**src/rtl/riscv_pkg.sv**
```systemverilog
// Shared RISC-V front-end constants: opcode values, reset values and the
// fetch FSM state encoding.
package riscv_pkg;

  localparam logic [6:0] INST_R    = 7'b0110011;
  localparam logic [6:0] INST_I    = 7'b0010011;
  localparam logic [6:0] INST_L    = 7'b0000011;
  localparam logic [6:0] INST_S    = 7'b0100011;
  localparam logic [6:0] INST_B    = 7'b1100011;
  localparam logic [6:0] INST_LUI  = 7'b0110111;
  localparam logic [6:0] INST_JAL  = 7'b1101111;
  localparam logic [6:0] INST_JALR = 7'b1100111;

  localparam logic [31:0] RESET_PC = 32'h0000_0000;
  localparam logic [31:0] NOP_INST = 32'h0000_0013;

  typedef enum logic {
    ST_IDLE = 1'b0,
    ST_WAIT = 1'b1
  } if_state_e;

endpackage

```
**src/rtl/pc_next.sv**
```systemverilog
// Combinational next-PC select: jump (relative or absolute) beats
// sequential increment; with neither request the PC holds.
module pc_next (
  input  logic [31:0] pc,
  input  logic [31:0] pc_cur,
  input  logic [31:0] imm,
  input  logic [31:0] jump_addr,
  input  logic        pc_jump,
  input  logic        pc_jump_sel,
  input  logic        pc_go_next,
  output logic [31:0] pc_nxt
);

  always_comb begin
    pc_nxt = pc;
    if (pc_jump) begin
      // absolute targets come from the ALU and follow JALR: bit 0 cleared
      pc_nxt = pc_jump_sel ? {jump_addr[31:1], 1'b0} : pc_cur + imm;
    end else if (pc_go_next) begin
      pc_nxt = pc + 32'd4;
    end
  end

endmodule

```
**src/rtl/if_unit.sv**
```systemverilog
// Instruction fetch unit: PC register, one-outstanding-request fetch FSM
// and instruction register with decoded field taps.
//
// state   | meaning
// --------+--------------------------------------------------------------
// ST_IDLE | no fetch outstanding; PC may be updated, ir_write starts fetch
// ST_WAIT | imem_req high at imem_addr = pc, waiting for imem_ack
module if_unit #(
  parameter logic [31:0] RESET_PC = riscv_pkg::RESET_PC,
  parameter logic [31:0] NOP_INST = riscv_pkg::NOP_INST
) (
  input  logic        clk,
  input  logic        rst,
  input  logic        ir_write,
  input  logic        pc_go_next,
  input  logic        pc_jump,
  input  logic        pc_jump_sel,
  input  logic [31:0] imm,
  input  logic [31:0] jump_addr,
  output logic        imem_req,
  output logic [31:0] imem_addr,
  input  logic        imem_ack,
  input  logic [31:0] imem_rdata,
  output logic [31:0] pc,
  output logic [31:0] pc_cur,
  output logic [31:0] ir,
  output logic [6:0]  opcode,
  output logic [2:0]  funct3,
  output logic [6:0]  funct7,
  output logic        fetch_done,
  output logic        busy,
  output logic        misalign
);
  import riscv_pkg::*;

  if_state_e   state_q, state_d;
  logic [31:0] pc_q, pc_cur_q, ir_q, pc_nxt;
  logic        fetch_done_q, misalign_q;
  logic        fetch_start, fetch_end;

  pc_next u_pc_next (
    .pc          (pc_q),
    .pc_cur      (pc_cur_q),
    .imm         (imm),
    .jump_addr   (jump_addr),
    .pc_jump     (pc_jump),
    .pc_jump_sel (pc_jump_sel),
    .pc_go_next  (pc_go_next),
    .pc_nxt      (pc_nxt)
  );

  always_comb begin
    state_d     = state_q;
    fetch_start = 1'b0;
    fetch_end   = 1'b0;
    busy        = 1'b0;
    case (state_q)
      ST_IDLE: begin
        fetch_start = ir_write;
        if (ir_write) state_d = ST_WAIT;
      end
      ST_WAIT: begin
        busy      = 1'b1;
        fetch_end = imem_ack;
        if (imem_ack) state_d = ST_IDLE;
      end
      default: state_d = ST_IDLE;
    endcase
  end

  always_ff @(posedge clk) begin
    if (rst) begin
      state_q      <= ST_IDLE;
      pc_q         <= RESET_PC;
      pc_cur_q     <= RESET_PC;
      ir_q         <= NOP_INST;
      fetch_done_q <= 1'b0;
      misalign_q   <= 1'b0;
    end else begin
      state_q      <= state_d;
      fetch_done_q <= fetch_end;
      if (fetch_end) begin
        ir_q     <= imem_rdata;
        pc_cur_q <= pc_q;
      end
      // PC is frozen while a fetch is outstanding
      if (state_q == ST_IDLE) pc_q <= pc_nxt;
      if (fetch_start && (pc_q[1:0] != 2'b00)) misalign_q <= 1'b1;
    end
  end

  assign imem_req   = busy;
  assign imem_addr  = pc_q;
  assign pc         = pc_q;
  assign pc_cur     = pc_cur_q;
  assign ir         = ir_q;
  assign opcode     = ir_q[6:0];
  assign funct3     = ir_q[14:12];
  assign funct7     = ir_q[31:25];
  assign fetch_done = fetch_done_q;
  assign misalign   = misalign_q;

endmodule

```
**config.mk**
```make
export PLATFORM = asap7
export DESIGN_NAME = if_unit
export DESIGN_NICKNAME = d
export VERILOG_FILES = /design/src/rtl/riscv_pkg.sv /design/src/rtl/pc_next.sv /design/src/rtl/if_unit.sv
export SDC_FILE = /design/constraint.sdc
export NUM_CORES = 1
export LEC_CHECK = 0
export ABC_CLOCK_PERIOD_IN_PS = 950
export BUFFER_PORTS_ARGS = -buffer_cell BUFx2_ASAP7_75t_R
export CAP_MARGIN = 30
export CORE_MARGIN = 2.5
export CORE_UTILIZATION = 58
export CORNER = TC
export CTS_CLUSTER_DIAMETER = 8
export CTS_CLUSTER_SIZE = 40
export DETAILED_ROUTE_END_ITERATION = 10
export MAX_ROUTING_LAYER = M5
export PLACE_DENSITY = 0.95
export SLEW_MARGIN = 20
export SYNTH_ARGS = -nofsm -noshare
export SYNTH_HDL_FRONTEND = slang
export SYNTH_SLANG_ARGS = --single-unit
```
**constraint.sdc**
```tcl
# times in ps, capacitances in fF
create_clock -name clk -period 950 [get_ports clk]
set_input_delay 47.5 -clock clk [delete_from_list [all_inputs] [get_ports clk]]
set_output_delay 47.5 -clock clk [all_outputs]
set_load 3 [all_outputs]
```
**asap7_excerpts/config.mk**
```make
# Excerpt of asap7/config.mk
# The design's config.mk overrides what is set with ?=.
export DONT_USE_CELLS          = *x1p*_ASAP7* *xp*_ASAP7*
export DONT_USE_CELLS          += SDF* ICG*
export MIN_ROUTING_LAYER       ?= M2
export MIN_CLK_ROUTING_LAYER   ?= M4
export MAX_ROUTING_LAYER       ?= M7
```
**asap7_excerpts/tech.lef**
```lef
# Excerpt of asap7/lef/asap7_tech_1x_201209.lef
LAYER M1
  TYPE ROUTING ;
  DIRECTION VERTICAL ;
  PITCH 0.036 ;
  WIDTH 0.018 ;
END M1
LAYER M2
  TYPE ROUTING ;
  DIRECTION HORIZONTAL ;
  WIDTH 0.018 ;
  PITCH 0.045 0.036 ;
END M2
LAYER M3
  TYPE ROUTING ;
  DIRECTION VERTICAL ;
  PITCH 0.036 ;
  WIDTH 0.018 ;
END M3
LAYER M4
  TYPE ROUTING ;
  DIRECTION HORIZONTAL ;
  PITCH 0.048 ;
  WIDTH 0.024 ;
END M4
LAYER M5
  TYPE ROUTING ;
  DIRECTION VERTICAL ;
  PITCH 0.048 ;
  WIDTH 0.024 ;
END M5
LAYER M6
  TYPE ROUTING ;
  DIRECTION HORIZONTAL ;
  PITCH 0.064 ;
  WIDTH 0.032 ;
END M6
LAYER M7
  TYPE ROUTING ;
  DIRECTION VERTICAL ;
  PITCH 0.064 ;
  WIDTH 0.032 ;
  TYPE ROUTING ;
  DIRECTION VERTICAL ;
END M7
# Excerpt of asap7/lef/asap7sc7p5t_28_R_1x_220121a.lef
SITE asap7sc7p5t
  CLASS CORE ;
  SIZE 0.054 BY 0.270 ;
END asap7sc7p5t
```
**asap7_excerpts/setRC.tcl**
```tcl
# Excerpt of asap7/setRC.tcl
# Resistance in kohm and capacitance in fF, per um of wire. Final timing uses extracted values instead.
set_layer_rc -layer M2 -resistance 4.62311E-02 -capacitance 1.84542E-01
set_layer_rc -layer M3 -resistance 3.63251E-02 -capacitance 1.53955E-01
set_layer_rc -layer M4 -resistance 2.03083E-02 -capacitance 1.89434E-01
set_layer_rc -layer M5 -resistance 1.93005E-02 -capacitance 1.71593E-01
set_layer_rc -layer M6 -resistance 1.18619E-02 -capacitance 1.76146E-01
set_layer_rc -layer M7 -resistance 1.25311E-02 -capacitance 1.47030E-01
set_wire_rc -signal -resistance 3.23151E-02 -capacitance 1.73323E-01
set_wire_rc -clock -resistance 5.13971E-02 -capacitance 1.44549E-01
```
**asap7_excerpts/cells.lib**
```liberty
/* An excerpt, not the whole library; the values are those that the flow read. Cells: for some kinds
   of gate, the type with the most total area after synthesis (run 1). It also covers part of the
   worst setup path after synthesis (run 1). Delay tables are given for some arcs of that path.
   Further tables are examples, with their first few index points only. Units and nominal
   conditions, the same in each file, are given once. Everything else is left out. */
/* asap7/lib/NLDM/asap7sc7p5t_AO_RVT_TT_nldm_211120.lib.gz */
library (asap7sc7p5t_AO_RVT_TT_nldm_211120) {
  delay_model : table_lookup;
  capacitive_load_unit (1,ff);
  leakage_power_unit : "1pW";
  time_unit : "1ps";
  voltage_unit : "1V";
  input_threshold_pct_fall : 50;
  input_threshold_pct_rise : 50;
  nom_temperature : 25;
  nom_voltage : 0.7;
  output_threshold_pct_fall : 50;
  output_threshold_pct_rise : 50;
  slew_lower_threshold_pct_fall : 10;
  slew_lower_threshold_pct_rise : 10;
  slew_upper_threshold_pct_fall : 90;
  slew_upper_threshold_pct_rise : 90;
  operating_conditions (PVT_0P7V_25C) {
    process : 1;
    temperature : 25;
    voltage : 0.7;
  }
  cell (AO22x1_ASAP7_75t_R) {
    area : 0.13122;
    leakage_power () {
      value : 109.675;
    }
    pin (Y) {
      direction : output;
      function : "(A1 * A2) + (B1 * B2)";
    }
    pin (A1) {
      direction : input;
      capacitance : 0.373286;
    }
    pin (A2) {
      direction : input;
      capacitance : 0.408576;
    }
    pin (B1) {
      direction : input;
      capacitance : 0.396932;
    }
    pin (B2) {
      direction : input;
      capacitance : 0.423442;
    }
  }
}
/* asap7/lib/NLDM/asap7sc7p5t_INVBUF_RVT_TT_nldm_220122.lib.gz */
library (asap7sc7p5t_INVBUF_RVT_TT_nldm_211120) {
  cell (BUFx2_ASAP7_75t_R) {
    area : 0.0729;
    leakage_power () {
      value : 136.426;
    }
    pin (Y) {
      direction : output;
      function : "A";
    }
    pin (A) {
      direction : input;
      capacitance : 0.534279;
    }
  }
}
/* asap7/lib/NLDM/asap7sc7p5t_SEQ_RVT_TT_nldm_220123.lib */
library (asap7sc7p5t_SEQ_RVT_TT_nldm_220123) {
  lu_table_template (delay_template_7x7) {
    variable_1 : input_net_transition;
    variable_2 : total_output_net_capacitance;
  }
  power_lut_template (passive_power_template_7x1) {
    variable_1 : input_transition_time;
  }
  cell (DFFHQNx1_ASAP7_75t_R) {
    area : 0.2916;
    leakage_power () {
      value : 229.737;
    }
    pin (QN) {
      direction : output;
      function : "IQN";
      timing () {
        related_pin : "CLK";
        timing_sense : non_unate;
        timing_type : rising_edge;
        cell_rise (delay_template_7x7) {
          index_1 ("5, 10, 20, 40, 80, 160, 320");
          index_2 ("0.72, 1.44, 2.88, 5.76, 11.52, 23.04, 46.08");
          values ( \
            "46.8856, 51.7585, 59.6949, 73.0025, 96.6372, 142.289, 233.065", \
            "48.6113, 53.4897, 61.4278, 74.7336, 98.3684, 144.016, 234.801", \
            "51.8696, 56.7494, 64.6866, 77.9935, 101.628, 147.28, 238.056", \
            "57.2704, 62.1524, 70.0953, 83.3979, 107.046, 152.682, 243.462", \
            "64.7174, 69.5804, 77.5282, 90.8352, 114.478, 160.117, 250.894", \
            "74.8327, 79.7006, 87.6505, 100.964, 124.6, 170.263, 261.046", \
            "88.0252, 92.9301, 100.866, 114.184, 137.832, 183.475, 274.383" \
          );
        }
      }
    }
    pin (CLK) {
      direction : input;
      capacitance : 0.474736;
      internal_power () {
        when : "(!D * !QN)";
        fall_power (passive_power_template_7x1) {
          index_1 ("5, 10, 20");
          values ( \
            "0.573837, 0.570405, 0.564506" \
          );
        }
      }
    }
    pin (D) {
      direction : input;
      capacitance : 0.558822;
    }
    ff (IQN,IQNN) {
      clocked_on : "CLK";
      next_state : "!D";
    }
  }
}
/* asap7/lib/NLDM/asap7sc7p5t_SIMPLE_RVT_TT_nldm_211120.lib.gz */
library (asap7sc7p5t_SIMPLE_RVT_TT_nldm_211120) {
  lu_table_template (delay_template_7x7_x1) {
    variable_1 : input_net_transition;
    variable_2 : total_output_net_capacitance;
  }
  cell (OR2x2_ASAP7_75t_R) {
    area : 0.08748;
    pin (Y) {
      direction : output;
      function : "(A) + (B)";
      timing () {
        related_pin : "B";
        timing_sense : positive_unate;
        timing_type : combinational;
        cell_rise (delay_template_7x7_x1) {
          index_1 ("5, 10, 20, 40, 80, 160, 320");
          index_2 ("1.44, 2.88, 5.76, 11.52, 23.04, 46.08, 92.16");
          values ( \
            "17.883, 21.28, 27.3658, 38.9761, 61.8587, 107.498, 198.67", \
            "19.582, 23.0386, 29.118, 40.7352, 63.635, 109.222, 200.397", \
            "22.9323, 26.2979, 32.3602, 43.7692, 66.8108, 112.457, 203.633", \
            "28.5069, 31.9444, 38.0688, 49.646, 72.5021, 118.16, 209.345", \
            "36.1369, 39.7059, 45.89, 57.5065, 80.3852, 126.075, 217.271", \
            "46.4171, 50.254, 56.6471, 68.2843, 91.2092, 137.075, 228.201", \
            "60.1183, 64.5641, 71.2658, 83.1138, 105.81, 151.416, 242.608" \
          );
        }
      }
    }
    pin (A) {
      direction : input;
      capacitance : 0.506717;
    }
    pin (B) {
      direction : input;
      capacitance : 0.520764;
    }
  }
  cell (XNOR2x2_ASAP7_75t_R) {
    area : 0.16038;
    leakage_power () {
      value : 236.537;
    }
    pin (Y) {
      direction : output;
      function : "(A * B) + (!A * !B)";
    }
    pin (A) {
      direction : input;
      capacitance : 0.972655;
    }
    pin (B) {
      direction : input;
      capacitance : 0.940348;
    }
  }
}
```
* Word level (Yosys, flattened, before mapping)
Index checks and enable logic that the tools add are counted.
** Word-level totals
- Register bits after elaboration :: 99
- Input port bits :: 103
- Output and inout bits :: 149
- Word-level logic and storage cells :: 22
** Operators by class
- Add/subtract/negate cells :: 2
- Multiplexer cells :: 9
- Bitwise logic cells :: 1
- Reduce and logical (&&, ||, !) cells :: 4
** Operators with widths (number)
- $mux 32 :: 3
- $add 32x3->32 const B :: 1
- $add 32x32->32 :: 1
- $mux 1 :: 5
- $reduce_bool 2->1 :: 2
- $pmux 1 s2 :: 1
- $reduce_and 2->1 :: 1
- $logic_and 1x1->1 :: 1
- $not 1->1 :: 1

* Logic depth before layout (Yosys ltp)
Gate-level depths: netlist (run 1).
- Word-level depth :: 3
- Mapped depth :: 12
- Mapped depth without buffers :: 12

* Hierarchy
From an unflattened synthesis (run 1), not the netlist that was laid out.
** Second synthesis, totals
- Cells, all modules :: 951
- Area total of the unflattened synthesis :: 115.226 um^2
** By module, submodules not included
- if_unit :: instances 1, cells each 490, area an instance 60.813 um^2, sequential area each 28.868 um^2
- pc_next :: instances 1, cells each 461, area an instance 54.413 um^2, sequential area each 0.000 um^2

* Least setup slack after synthesis (run 1)
No wires, ideal clock.
- Path kind :: register to register
- From :: reg pc_cur_q[0], in the netlist pc_cur[0]
- To :: reg pc_q[10], in the netlist imem_addr[10]
- Library setup time :: 17.4 ps
- Arrival time :: 377.0 ps
- Data required time :: 932.6 ps
- Slack :: 555.6 ps
- Stages on the path, launching flop included :: 13
- Path buffers :: 0
- Clock period less this slack :: 394.4 ps
- Cells stage by stage :: DFFHQNx1 > INVx1 > NAND2x1 > FAx1 > AND2x2 > OA221x2 > OA211x2 > OR2x2 > AO22x1 > XOR2x2 > OR2x2 > OA211x2 > OA21x2
** On the way
- Word-level cells in the longest chain between the ends :: 3
** RTL lines
- start: declaration :: RTL line if_unit.sv:37 : logic [31:0] pc_q, pc_cur_q, ir_q, pc_nxt;
- start signal: assignment :: RTL line if_unit.sv:84 : pc_cur_q <= pc_q;
- $add 32x32->32 :: RTL line pc_next.sv:18 : pc_nxt = pc_jump_sel ? {jump_addr[31:1], 1'b0} : pc_cur + imm;
- $mux 32 :: RTL line pc_next.sv:18
- $mux 32 :: RTL line pc_next.sv:16 : if (pc_jump) begin
- end signal: assignment :: RTL line if_unit.sv:87 : if (state_q == ST_IDLE) pc_q <= pc_nxt;
- end: declaration :: RTL line if_unit.sv:37
No other way between the ends.
A chain may end at the register's enable or synchronous reset.

* Worst setup path after layout (run 1)
- From :: reg pc_q[4], in the netlist imem_addr[4]
- To :: reg pc_q[31], in the netlist imem_addr[31]
** On the way
- Word-level cells in the longest chain between the ends :: 3
** RTL lines
- $add 32x3->32 :: RTL line pc_next.sv:20 : pc_nxt = pc + 32'd4;
- $mux 32 :: RTL line pc_next.sv:19 : end else if (pc_go_next) begin
- $mux 32 :: RTL line pc_next.sv:16
No other way between the ends. The select of a mux whose other input is x is not followed.

* The excerpt's cells in the synthesized netlist (run 1)
** Cells by type
- DFFHQNx1 :: number 99, area 28.868 um^2
- AO22x1 :: number 73, area 9.579 um^2
- XNOR2x2 :: number 49, area 7.859 um^2
- BUFx2 :: number 83, area 6.051 um^2
- OR2x2 :: number 29, area 2.537 um^2
- other types (33) :: number 555, area 52.444 um^2
- total :: number 888, area 107.338 um^2

* Worst setup path after synthesis (run 1), arc by arc
No wires, ideal clock.
** Start of the path
- Path kind :: register to register
- Launch clock arrival :: 0.0 ps
** Arc by arc
- DFFHQNx1 :: timing arc CLK->QN, edges rise->rise, input transition 0.0 ps, output load 1.97 fF, cell delay 53.0 ps, output arrival 53.0 ps
- INVx1 :: timing arc A->Y, edges rise->fall, input transition 29.4 ps, output load 4.33 fF, cell delay 26.2 ps, output arrival 79.2 ps
- NAND2x1 :: timing arc A->Y, edges fall->rise, input transition 34.0 ps, output load 1.49 fF, cell delay 23.6 ps, output arrival 102.8 ps
- FAx1 :: timing arc CI->CON, edges rise->fall, input transition 25.3 ps, output load 1.88 fF, cell delay 27.5 ps, output arrival 130.3 ps
- AND2x2 :: timing arc B->Y, edges fall->fall, input transition 41.2 ps, output load 0.84 fF, cell delay 29.8 ps, output arrival 160.1 ps
- OA221x2 :: timing arc B1->Y, edges fall->fall, input transition 9.0 ps, output load 1.62 fF, cell delay 33.0 ps, output arrival 193.1 ps
- OA211x2 :: timing arc A2->Y, edges fall->fall, input transition 14.4 ps, output load 2.09 fF, cell delay 35.9 ps, output arrival 229.1 ps
- OR2x2 :: timing arc A->Y, edges fall->fall, input transition 17.8 ps, output load 1.26 fF, cell delay 26.3 ps, output arrival 255.3 ps
- AO22x1 :: timing arc B2->Y, edges fall->fall, input transition 10.6 ps, output load 0.96 fF, cell delay 26.6 ps, output arrival 282.0 ps
- XOR2x2 :: timing arc B->Y, edges fall->rise, input transition 12.9 ps, output load 0.52 fF, cell delay 32.9 ps, output arrival 314.9 ps
- OR2x2 :: timing arc B->Y, edges rise->rise, input transition 8.8 ps, output load 0.39 fF, cell delay 16.7 ps, output arrival 331.5 ps
- OA211x2 :: timing arc B->Y, edges rise->rise, input transition 7.5 ps, output load 0.55 fF, cell delay 25.0 ps, output arrival 356.5 ps
- OA21x2 :: timing arc A1->Y, edges rise->rise, input transition 10.7 ps, output load 0.56 fF, cell delay 20.5 ps, output arrival 377.0 ps
** End of the path
- Arrival time :: 377.0 ps
- Data required time :: 932.6 ps
- Slack :: 555.6 ps

==> results of run 1 <==
cells in the final DEF, fill, tap and decap left out, types with 2 or more instances in the layout:
cell / n
OR5x1: 4
BUFx2: 283
AO22x1: 73
OR2x2: 29
AO221x1: 11
OR4x1: 7
OA211x2: 35
AND3x1: 26
OAI21x1: 15
OA22x2: 4
XOR2x2: 14
NOR2x1: 28
DFFHQNx1: 99
OR3x1: 22
XNOR2x2: 49
AO32x1: 13
INVx1: 115
OA31x2: 7
AND4x1: 5
OA222x2: 2
AND2x2: 62
OA21x2: 46
AOI21x1: 11
INVx6: 2
NAND2x1: 31
AO21x1: 59
AO211x2: 3
BUFx4: 9
AO222x2: 2
MAJx2: 15
AOI211x1: 6
OAI22x1: 2
NOR3x1: 3
worst max-delay path, delay by kind of cell, from the launching register on:
kind | cells | cell delay (ps)
AO/OA/AOI/OAI | 3 | 56
AND/OR/NAND/NOR | 6 | 273
flip-flops | 1 | 72
cells in the mapped netlist (3+ instances only):
master    number
AND2x2        62
AND3x1        26
AND4x1         5
AO211x2        3
AO21x1        59
AO221x1       11
AO22x1        73
AO32x1        13
AOI211x1       6
AOI21x1       11
BUFx2         83
DFFHQNx1      99
INVx1        115
MAJx2         15
NAND2x1       31
NOR2x1        28
NOR3x1         3
OA211x2       35
OA21x2        46
OA22x2         4
OA31x2         7
OAI21x1       15
OR2x2         29
OR3x1         22
OR4x1          7
OR5x1          4
XNOR2x2       49
XOR2x2        14
stage by stage:
step | cell area (um2) | std cells
6_report | 127 | 1202
5_1_grt | 127 | 1202
3_5_place_dp | 122 | 1153
3_3_place_gp | 122 | 1153
4_1_cts | 127 | 1202
2_1_floorplan | 107 | 888
power groups by stage:
stage / clock (mW) / combinational [mW] / sequential [mW]
6_report: 0.0743 / 0.0931 / 0.136
5_1_grt: 0.0776 / 0.0971 / 0.137
4_1_cts: 0.0741 / 0.0932 / 0.136
3_5_place_dp: 0 / 0.0906 / 0.142
3_3_place_gp: 0 / 0.0896 / 0.142
2_1_floorplan: 0 / 0.0687 / 0.141
flip-flops by register name, summed over array words and instances (netlist names):
register    count
misalign        1
state_q         1
ir             32
fetch_done      1
pc_cur         32
imem_addr      32
layer usage:
layer / GRT usage, % / routed length, um
M3: 20.7 / 1430
M5: 5.20 / 264
M2: 20.8 / 962
M4: 5.67 / 502
M6: - / 0
M7: - / 0
logic make-up (layout without fill, tap and decap cells):
| family | Yosys count | count (layout) | share of synthesized area (%) |
|---|---|---|---|
| compound gates | 292 | 292 | 32.8 |
| simple gates | 219 | 219 | 18.4 |
| buf+inv | 199 | 415 | 10.5 |
| flops | 99 | 99 | 26.9 |
| xor+xnor | 63 | 63 | 9.41 |
| fa+ha+maj | 16 | 16 | 2.02 |
worst max-delay path by stage:
stage          slack [ps]             to  cells past startpoint
6_report              532  imem_addr[31]                      9
5_1_grt               522  imem_addr[31]                      9
4_1_cts               537  imem_addr[31]                      9
3_5_place_dp          498  imem_addr[28]                      7
3_3_place_gp          499  imem_addr[28]                      7
2_1_floorplan         556  imem_addr[10]                     12
what timing repair did:
| item | in CTS | in global routing |
|---|---|---|
| hold endpoints to repair | 33 | 0 |
| setup buffers | 0 | 0 |
| endpoints found under the setup margin | 0 | 0 |
| hold buffers | 33 | 0 |
final cells by class:
| type | instances | share of cell area [%] |
|---|---|---|
| Multi-Input combinational cell | 590 | 53.0 |
| Sequential cell | 99 | 22.8 |
| Timing Repair Buffer | 284 | 16.3 |
| Inverter | 115 | 3.97 |
| Tap cell | 98 | 2.25 |
| Clock inverter | 7 | 0.943 |
| Clock buffer | 9 | 0.724 |
==> results.toml, run 1 <==
[layout]
final_layout_size_suffix_gt1_share_pct = 51.6
nets = 1203
syn2layout_area_growth_pct = 18.2
final.fill_count = 953
seq_area_um2 = 28.9
post-route-util_pct = 70.7
multiInputGateArea_um2 = 67.2
diodes = 0

[global_route]
grt_max_degree = 63
grt_pass1_vias = 8534
grt_pass1_wl_mm = 4.69
gr-total-overflow = 0
grt_usage_pct = 13.9

[detailed_routing]
drc = 0
drtIter0Drc = 208
viasPerCell = 7.66
post_drt_wl_per_cell_um = 2.63
wl_mm = 3.16
firstDrtPassIters = 4
ant_nets = 0
via_count = 9203

[timing]
final_hold_viol_count = 0
fin_crit_ps = 418
skew_ps = 7.22
rsz0062_at_grt = "no"
tightest_slew_ps = 241
fin_tns_setup_ps = 0
slew_viol_final = 0
layout_setup_ws_ps = 532
setup_violations = 0
fmax_ghz = 2.39
period_share_pct = 44.0
hold_ws_ps = 7.30
slew_headroom_pct = 24.7

[power]
peakVddDrop_v = 0.00126
comb_power_share_pct = 30.7
p_int_uw = 198
power_density_nw_per_um2 = 2390
p_seq_share_pct = 44.9
p_leak_nw = 116
p_switching_uw = 106
clkPwrFrac_pct = 24.4
p_sw_share_pct = 34.9
totalPowerFinal_uw = 304

[floorplanning]
die_w_um = 18.6
std_cell_rows = 49
dieArea_um2 = 346
io_pins = 252
initial_core_util_pct = 59.9
core_area_um2 = 179
die_h_um = 18.6

[run]
drv_cap = 0

[worst_setup_path]
cp-end-kind = "register"
cp_slowest_stage_delay_ps = 72
required_ps = 1005
path_max_fanout = 8
crit_path_start = "imem_addr[4]"
r2r-end = "imem_addr[31]"
critPathMostFrequentCell = "OR3x1"
crit_type = "register to register"
reg2reg_slack_ps = 532
r2r-start = "imem_addr[4]"
worstPathArrival_ps = 473
slowest_stage = "DFFHQNx1"
cp-start-kind = "register"
path_cells = "OR4x1 -> OR3x1 -> OR2x2 -> OR3x1 -> OR5x1 -> NOR2x1 -> AO222x2 -> OAI21x1 -> AOI21x1"
r2r_cells = 9

[placement]
dp_hpwl_mm = 2.53
gp_congestion = 0.676
place.port_buffers = 250
post-place-ws_ps = 498

[yosys]
async_flop_share_pct = 0
yosys_warnings = 1
syn_inst = 888
syn-num-nets = 992
synth_seq_cells = 99
synthTopCellsByArea = "DFFHQNx1, AO22x1, XNOR2x2"
synth-main-ff-cell = "DFFHQNx1"
syn_area_per_cell_um2 = 0.121
synth.cell_area_um2 = 107
synthDominantCellAreaShare_pct = 26.9
synth_top_area_cell = "DFFHQNx1"
ys_types = 38
yosysSeqAreaShare_pct = 26.9

[clock_tree]
cts_buffer_depth = 2
clock-root-buffer = "BUFx4"
cts_tree = "done"
htreeDepth = 3
clkTransAtPathRegs_ps = 37
ctsResizeCount = 0
numCtsBuffers = 9
cts.sinks = 99
clk_latency_ps = 71

[hold_path]
hold_end = "ir[27]"
min_path_cells = 3
min_from = "imem_rdata[27]"
hold_class = "input port to register"

[status]
status = "completed"
No activity file was read; power rests on OpenSTA's default activity.
==> run 2: changes to the inputs <==
--- a/config.mk
+++ b/config.mk
@@ -5,17 +5,18 @@
 export SDC_FILE = /design/constraint.sdc
 export NUM_CORES = 1
 export LEC_CHECK = 0
-export ABC_CLOCK_PERIOD_IN_PS = 950
+export ABC_AREA = 1
+export ABC_CLOCK_PERIOD_IN_PS = 350
 export BUFFER_PORTS_ARGS = -buffer_cell BUFx2_ASAP7_75t_R
 export CAP_MARGIN = 30
 export CORE_MARGIN = 2.5
-export CORE_UTILIZATION = 58
+export CORE_UTILIZATION = 49
 export CORNER = TC
 export CTS_CLUSTER_DIAMETER = 8
 export CTS_CLUSTER_SIZE = 40
 export DETAILED_ROUTE_END_ITERATION = 10
 export MAX_ROUTING_LAYER = M5
-export PLACE_DENSITY = 0.95
+export PLACE_DENSITY = 0.86
 export SLEW_MARGIN = 20
 export SYNTH_ARGS = -nofsm -noshare
 export SYNTH_HDL_FRONTEND = slang
==> constraint.sdc (replaced) <==
# times in ps, capacitances in fF
create_clock -name clk -period 350 [get_ports clk]
set_input_delay 17.5 -clock clk [delete_from_list [all_inputs] [get_ports clk]]
set_output_delay 17.5 -clock clk [all_outputs]
set_load 3 [all_outputs]
==> run 2 against run 1 <==
  * Combinational power rose to 3.7 times the previous value
  * Cell count rose by 26%
  * Setup slack got worse by 520 ps
  * Global-route usage fell by 0.73 points
  * Largest cell class unchanged
  * Sequential power rose to 2.8 times the previous value
==> results.toml, run 2 <==
[yosys]
synth.most_common_cell = "INVx1"
synth_seq_cells = 99
yosys_warnings = 1
synth_comb_area_leader = "compound AO/OA/AOI/OAI gates"
synthAdderAreaFrac_pct = 0.173
synth_top_area_cell = "DFFHQNx1"
synthSimpleGateAreaFrac_pct = 18.3
yosysSeqAreaShare_pct = 24.5
syn_area_per_cell_um2 = 0.114
synthDominantCellAreaShare_pct = 24.5
syn_inst = 1031
synth.cell_area_um2 = 118
synth-main-ff-cell = "DFFHQNx1"
async_flop_share_pct = 0
ys_types = 36
synthTopCellsByArea = "DFFHQNx1, OAI21x1, AOI21x1"
synthXorXnorAreaFrac_pct = 9.81
syn-num-nets = 1135
yosys-top-cells-count = "INVx1, DFFHQNx1, OAI21x1, AOI21x1, NAND2x1"
synth_compound_area_share_pct = 34.9

[layout]
nets = 1496
final_layout_size_suffix_gt1_share_pct = 44.1
layout_commonest_cell = "BUFx2"
most-common-layout-cells = "BUFx2, INVx1, DFFHQNx1, OAI21x1"
syn2layout_area_growth_pct = 27.0
diodes = 0
post-route-util_pct = 64.0

[floorplanning]
std_cell_rows = 56
die_h_um = 20.5
dieArea_um2 = 420
core_area_um2 = 234
initial_core_util_pct = 50.4
die_w_um = 20.5
io_pins = 252

[global_route]
grt_pass1_vias = 9683
gr-total-overflow = 0
grt_pass1_wl_mm = 5.33
grt_usage_pct = 13.1
grt_max_degree = 53

[worst_setup_path]
cp-end-kind = "register"
required_ps = 407
r2r-start = "imem_addr[2]"
cp-start-kind = "register"
path_max_fanout = 5
crit_type = "register to register"
worstPathArrival_ps = 399
r2r_cells = 13
crit_path_start = "imem_addr[2]"

[timing]
fmax_ghz = 2.93
slew_viol_final = 0
setup_violations = 0
tightest_slew_ps = 185
skew_ps = 6.42
rsz0062_at_grt = "yes"
period_share_pct = 97.6
fin_crit_ps = 341
layout_setup_ws_ps = 8.52
final_hold_viol_count = 0
slew_headroom_pct = 42.3

[clock_tree]
clkTransAtPathRegs_ps = 36
cts.sinks = 99
numCtsBuffers = 9
cts_tree = "done"
clock-root-buffer = "BUFx4"
clk_latency_ps = 72
cts_buffer_depth = 2
htreeDepth = 3

[power]
peakVddDrop_v = 0.00265
p_sw_share_pct = 38.2
comb_power_share_pct = 36.9
p_switching_uw = 356
p_seq_share_pct = 40.6
p_leak_nw = 132
power_density_nw_per_um2 = 6240
clkPwrFrac_pct = 22.5
p_int_uw = 576

[hold_path]
hold_class = "input port to register"
min_path_cells = 5
min_from = "jump_addr[6]"

[placement]
dp_hpwl_mm = 2.77
post-place-ws_ps = 8.20
gp_congestion = 0.654
place.port_buffers = 250

[detailed_routing]
firstDrtPassIters = 4
drtIter0Drc = 168
drc = 0
viasPerCell = 6.81
wl_mm = 3.59
ant_nets = 0
post_drt_wl_per_cell_um = 2.38
via_count = 10276

[run]
drv_cap = 0

[status]
status = "completed"
[run 2: cell types whose count changed after synthesis, sizes merged, moves of 15 or more]
cell / delta
AND2: -36
AND3: -16
AOI21: +79
INV: +66
MAJ: -15
NAND2: +65
NOR2: +60
OA211: -33
OAI21: +79
OR2: -26
OR3: -19
XNOR2: -30
XOR2: +39
[run 2: metrics by stage]
step / cell area (um2) / setup TNS [ps] / hold WS, ps / power (mW) / cells
after floorplan: 118 / 0 / 21.9 / 0.628 / 1031
after global placement: 134 / 0 / 39.7 / 0.699 / 1317
after detailed placement: 134 / 0 / 40.5 / 0.702 / 1317
after CTS: 148 / 0 / 0.517 / 0.927 / 1497
after global routing: 150 / -0.276 / 0.552 / 0.959 / 1509
final: 150 / 0 / 2.71 / 0.932 / 1509
[run 2: metal layers]
layer	share of wire, %	routed length [um]	track usage (%)	vias up
M7	0	0	-	-
M6	0	0	-	0
M5	4.3	153	2.68	0
M4	18	656	6.81	115
M3	46	1640	19.8	792
M2	32	1140	20.1	5356
M1	-	-	-	4013
[run 2: power groups by stage]
stage                     clock, mW  sequential, mW  combinational (mW)
after floorplan                   0           0.390               0.238
after global placement            0           0.393               0.306
after detailed placement          0           0.393               0.308
after CTS                     0.209           0.378               0.340
after global routing          0.220           0.380               0.359
final                         0.210           0.379               0.344
[run 2: final cells by class]
type / instances / area (um2)
clock buffer: 9 / 0.919
clock inverter: 7 / 1.66
fill: 1166 / 84.0
inverter: 181 / 8.08
multi-input combinational: 664 / 74.4
sequential: 99 / 28.9
tap: 112 / 3.27
timing repair buffer: 437 / 32.3
[run 2: repair_timing]
action / in CTS / in global routing
hold endpoints to repair: 66 / 2
hold buffers: 164 / 2
setup buffers: 0 / 10
resized for setup: 0 / 1
setup endpoints to repair: 0 / 8
[run 2: worst paths after layout]
check,end,slack [ps]
setup / recovery,imem_addr[27],9
hold / removal,imem_addr[6],3
setup reg to reg,imem_addr[27],9
hold reg to reg,ir[0],55
[run 2: cells by family after synthesis]
kind of cell               Yosys count
AOI/OAI and AO/OA                  357
xor gates and xnor gates            72
adders and majority gates            1
buffers and inverters              268
DFF                                 99
and+or+nand+nor                    234
[run 2: worst max-delay path, cell delays in order (launching register included)]
cell and delay, ps:
DFFHQNx1 72, NOR2x2 23, NAND2x2 20, NOR2x2 16, NAND2x2 19, NOR2x2 22
NAND2x2 25, NOR2x2 23, NAND2x2 21, INVx4 14, NAND2x2 17, AND2x2 25
AOI21x1 12, AOI21x1 14
==> run 3: changes to the inputs <==
--- a/config.mk
+++ b/config.mk
@@ -17,6 +17,7 @@
 export DETAILED_ROUTE_END_ITERATION = 10
 export MAX_ROUTING_LAYER = M5
 export PLACE_DENSITY = 0.86
+export SETUP_SLACK_MARGIN = 15.0
 export SLEW_MARGIN = 20
 export SYNTH_ARGS = -nofsm -noshare
 export SYNTH_HDL_FRONTEND = slang
==> run 3 against run 2 <==
  * Routed wire length increased by 0.28%
  * Critical path depth unchanged
  * First-iteration DRC count decreased by 5.4%
  * Sequential share of layout area shrank 0.066 points
  * Clock power is essentially flat
  * Die area unchanged
  * Clock skew barely moved
  * Global-route usage shrank 0.064 points
  * Non-clock buffer count increased by 4
  * Combinational power hardly changed
  * Via count grew 0.74%
  * Critical path type unchanged
  * Critical endpoint is now imem_addr[26]
==> results.toml, run 3 (same netlist as run 2, synthesis figures left out) <==
[floorplanning]
initial_core_util_pct = 50.4
io_pins = 252
die_w_um = 20.5
std_cell_rows = 56
dieArea_um2 = 420
core_area_um2 = 234
die_h_um = 20.5

[detailed_routing]
post_drt_wl_per_cell_um = 2.38
drtIter0Drc = 159
wl_mm = 3.60
ant_nets = 0
drc = 0
via_count = 10352
viasPerCell = 6.84
firstDrtPassIters = 3

[worst_setup_path]
slowest_stage = "DFFHQNx1"
cp_slowest_stage_delay_ps = 74
required_ps = 408
path_cells = "INVx5 -> NAND2x2 -> NOR2x2 -> NAND2x2 -> NOR2x2 -> NAND2x2 -> NOR2x2 -> NAND2x2 -> INVx4 -> NAND2x2 -> OR2x2 -> AOI21x1 -> AOI21x1"
cp-end-kind = "register"
crit_buf_inv = 2
r2r_cells = 13
r2r-end = "imem_addr[26]"
crit_type = "register to register"
cp-start-kind = "register"
critPathMostFrequentCell = "NAND2x2"
crit_family = "simple AND/OR/NAND/NOR gates"
path_max_fanout = 5
r2r-start = "imem_addr[4]"
worstPathArrival_ps = 391
reg2reg_slack_ps = 17

[timing]
slew_headroom_pct = 41.9
layout_setup_ws_ps = 17.0
period_share_pct = 95.1
final_hold_viol_count = 0
tightest_slew_ps = 186
fin_tns_setup_ps = 0
setup_violations = 0
rsz0062_at_grt = "yes"
fmax_ghz = 3.00
fin_crit_ps = 333
slew_viol_final = 0
skew_ps = 6.45

[global_route]
grt_pass1_wl_mm = 5.31
grt_max_degree = 53
grt_usage_pct = 13.1
grt_pass1_vias = 9678
gr-total-overflow = 0

[layout]
diodes = 0
final_layout_size_suffix_gt1_share_pct = 44.3
nets = 1500
layout_commonest_cell = "BUFx2"
final-instance-count-excl-fill = 1513
syn2layout_area_growth_pct = 27.4
final_area_um2 = 150
most-common-layout-cells = "BUFx2, INVx1, DFFHQNx1, OAI21x1, AOI21x1"

[placement]
dpl.cell_count = 1317
placed_area_um2 = 134
place.port_buffers = 250
post-place-ws_ps = 8.20
dp_hpwl_mm = 2.77
gp_congestion = 0.654

[clock_tree]
htreeDepth = 3
clkTransAtPathRegs_ps = 37
clk_latency_ps = 72
clock-root-buffer = "BUFx4"
numCtsBuffers = 9
cts_buffer_depth = 2
cts_tree = "done"
cts.sinks = 99

[hold_path]
min_path_cells = 5
hold_end = "imem_addr[6]"
min_from = "jump_addr[6]"
hold_class = "input port to register"

[run]
drv_cap = 0

[power]
p_leak_nw = 133
peakVddDrop_v = 0.00250
power_density_nw_per_um2 = 6220
totalPowerFinal_uw = 933

[status]
status = "completed"
## run 3: cell count changes in the layout (fill, tap and decap cells not counted)
cell,change
BUFx2,-4
INVx1,+1
NAND2x1,-1
INVx2,-1
BUFx3,+7
BUFx6f,+1
NAND2x2,+1
## run 3: worst reg2reg max path, delay by kind of cell, from the launching register on
family	cells	stage delay, ps
AND/OR/NAND/NOR	9	191
flip-flops	1	74
buffers and inverters	2	30
AO/OA/AOI/OAI	2	24
## run 3: report_power, final
part | internal [mW] | switching (mW) | leakage, nW | total, mW
combinational | 0.153 | 0.192 | 109 | 0.344
sequential | 0.360 | 0.0188 | 22.0 | 0.378
clock | 0.0641 | 0.146 | 2.27 | 0.210
## run 3: per-stage QoR
step           util, %  hold WS [ps]
2_1_floorplan        -          21.9
4_1_cts           63.5         0.462
6_report          64.2          2.43
3_5_place_dp      57.4          40.5
5_1_grt           64.2         0.552
3_3_place_gp      57.4          39.7
## run 3: cell type report
type	instances	area, um2
tap	112	3.27
clock buffer	9	0.919
clock inverter	7	1.66
timing repair buffer	441	32.7
multi-input combinational	664	74.5
sequential	99	28.9
inverter	181	8.06
fill	1158	83.5
## run 3: metal layers
| metal | vias up | wire length (um) | GRT usage [%] |
|---|---|---|---|
| M3 | 816 | 1650 | 19.7 |
| M6 | 0 | 0 | - |
| M4 | 124 | 644 | 6.85 |
| M2 | 5391 | 1150 | 19.9 |
| M5 | 0 | 152 | 2.65 |
| M7 | - | 0 | - |
| M1 | 4021 | - | - |
## run 3: worst max-delay path by stage
| stage | from | to | slack (ps) | depth (start not counted) |
|---|---|---|---|---|
| floorplan | imem_addr[2] | imem_addr[26] | 23 | 13 |
| global placement | imem_addr[2] | imem_addr[27] | 15 | 13 |
| detailed placement | imem_addr[2] | imem_addr[27] | 8 | 13 |
| CTS | imem_addr[4] | imem_addr[27] | 18 | 13 |
| global route | imem_addr[2] | imem_addr[26] | 9 | 13 |
| finish | imem_addr[4] | imem_addr[26] | 17 | 13 |
## run 3: what timing repair did
action / 4_1_cts / 5_1_grt
hold buffers: 160 / 2
pin swaps: 0 / 9
setup endpoints to repair: 4 / 13
endpoints found under the hold margin: 66 / 2
setup buffers: 2 / 16
gates resized for setup: 0 / 1
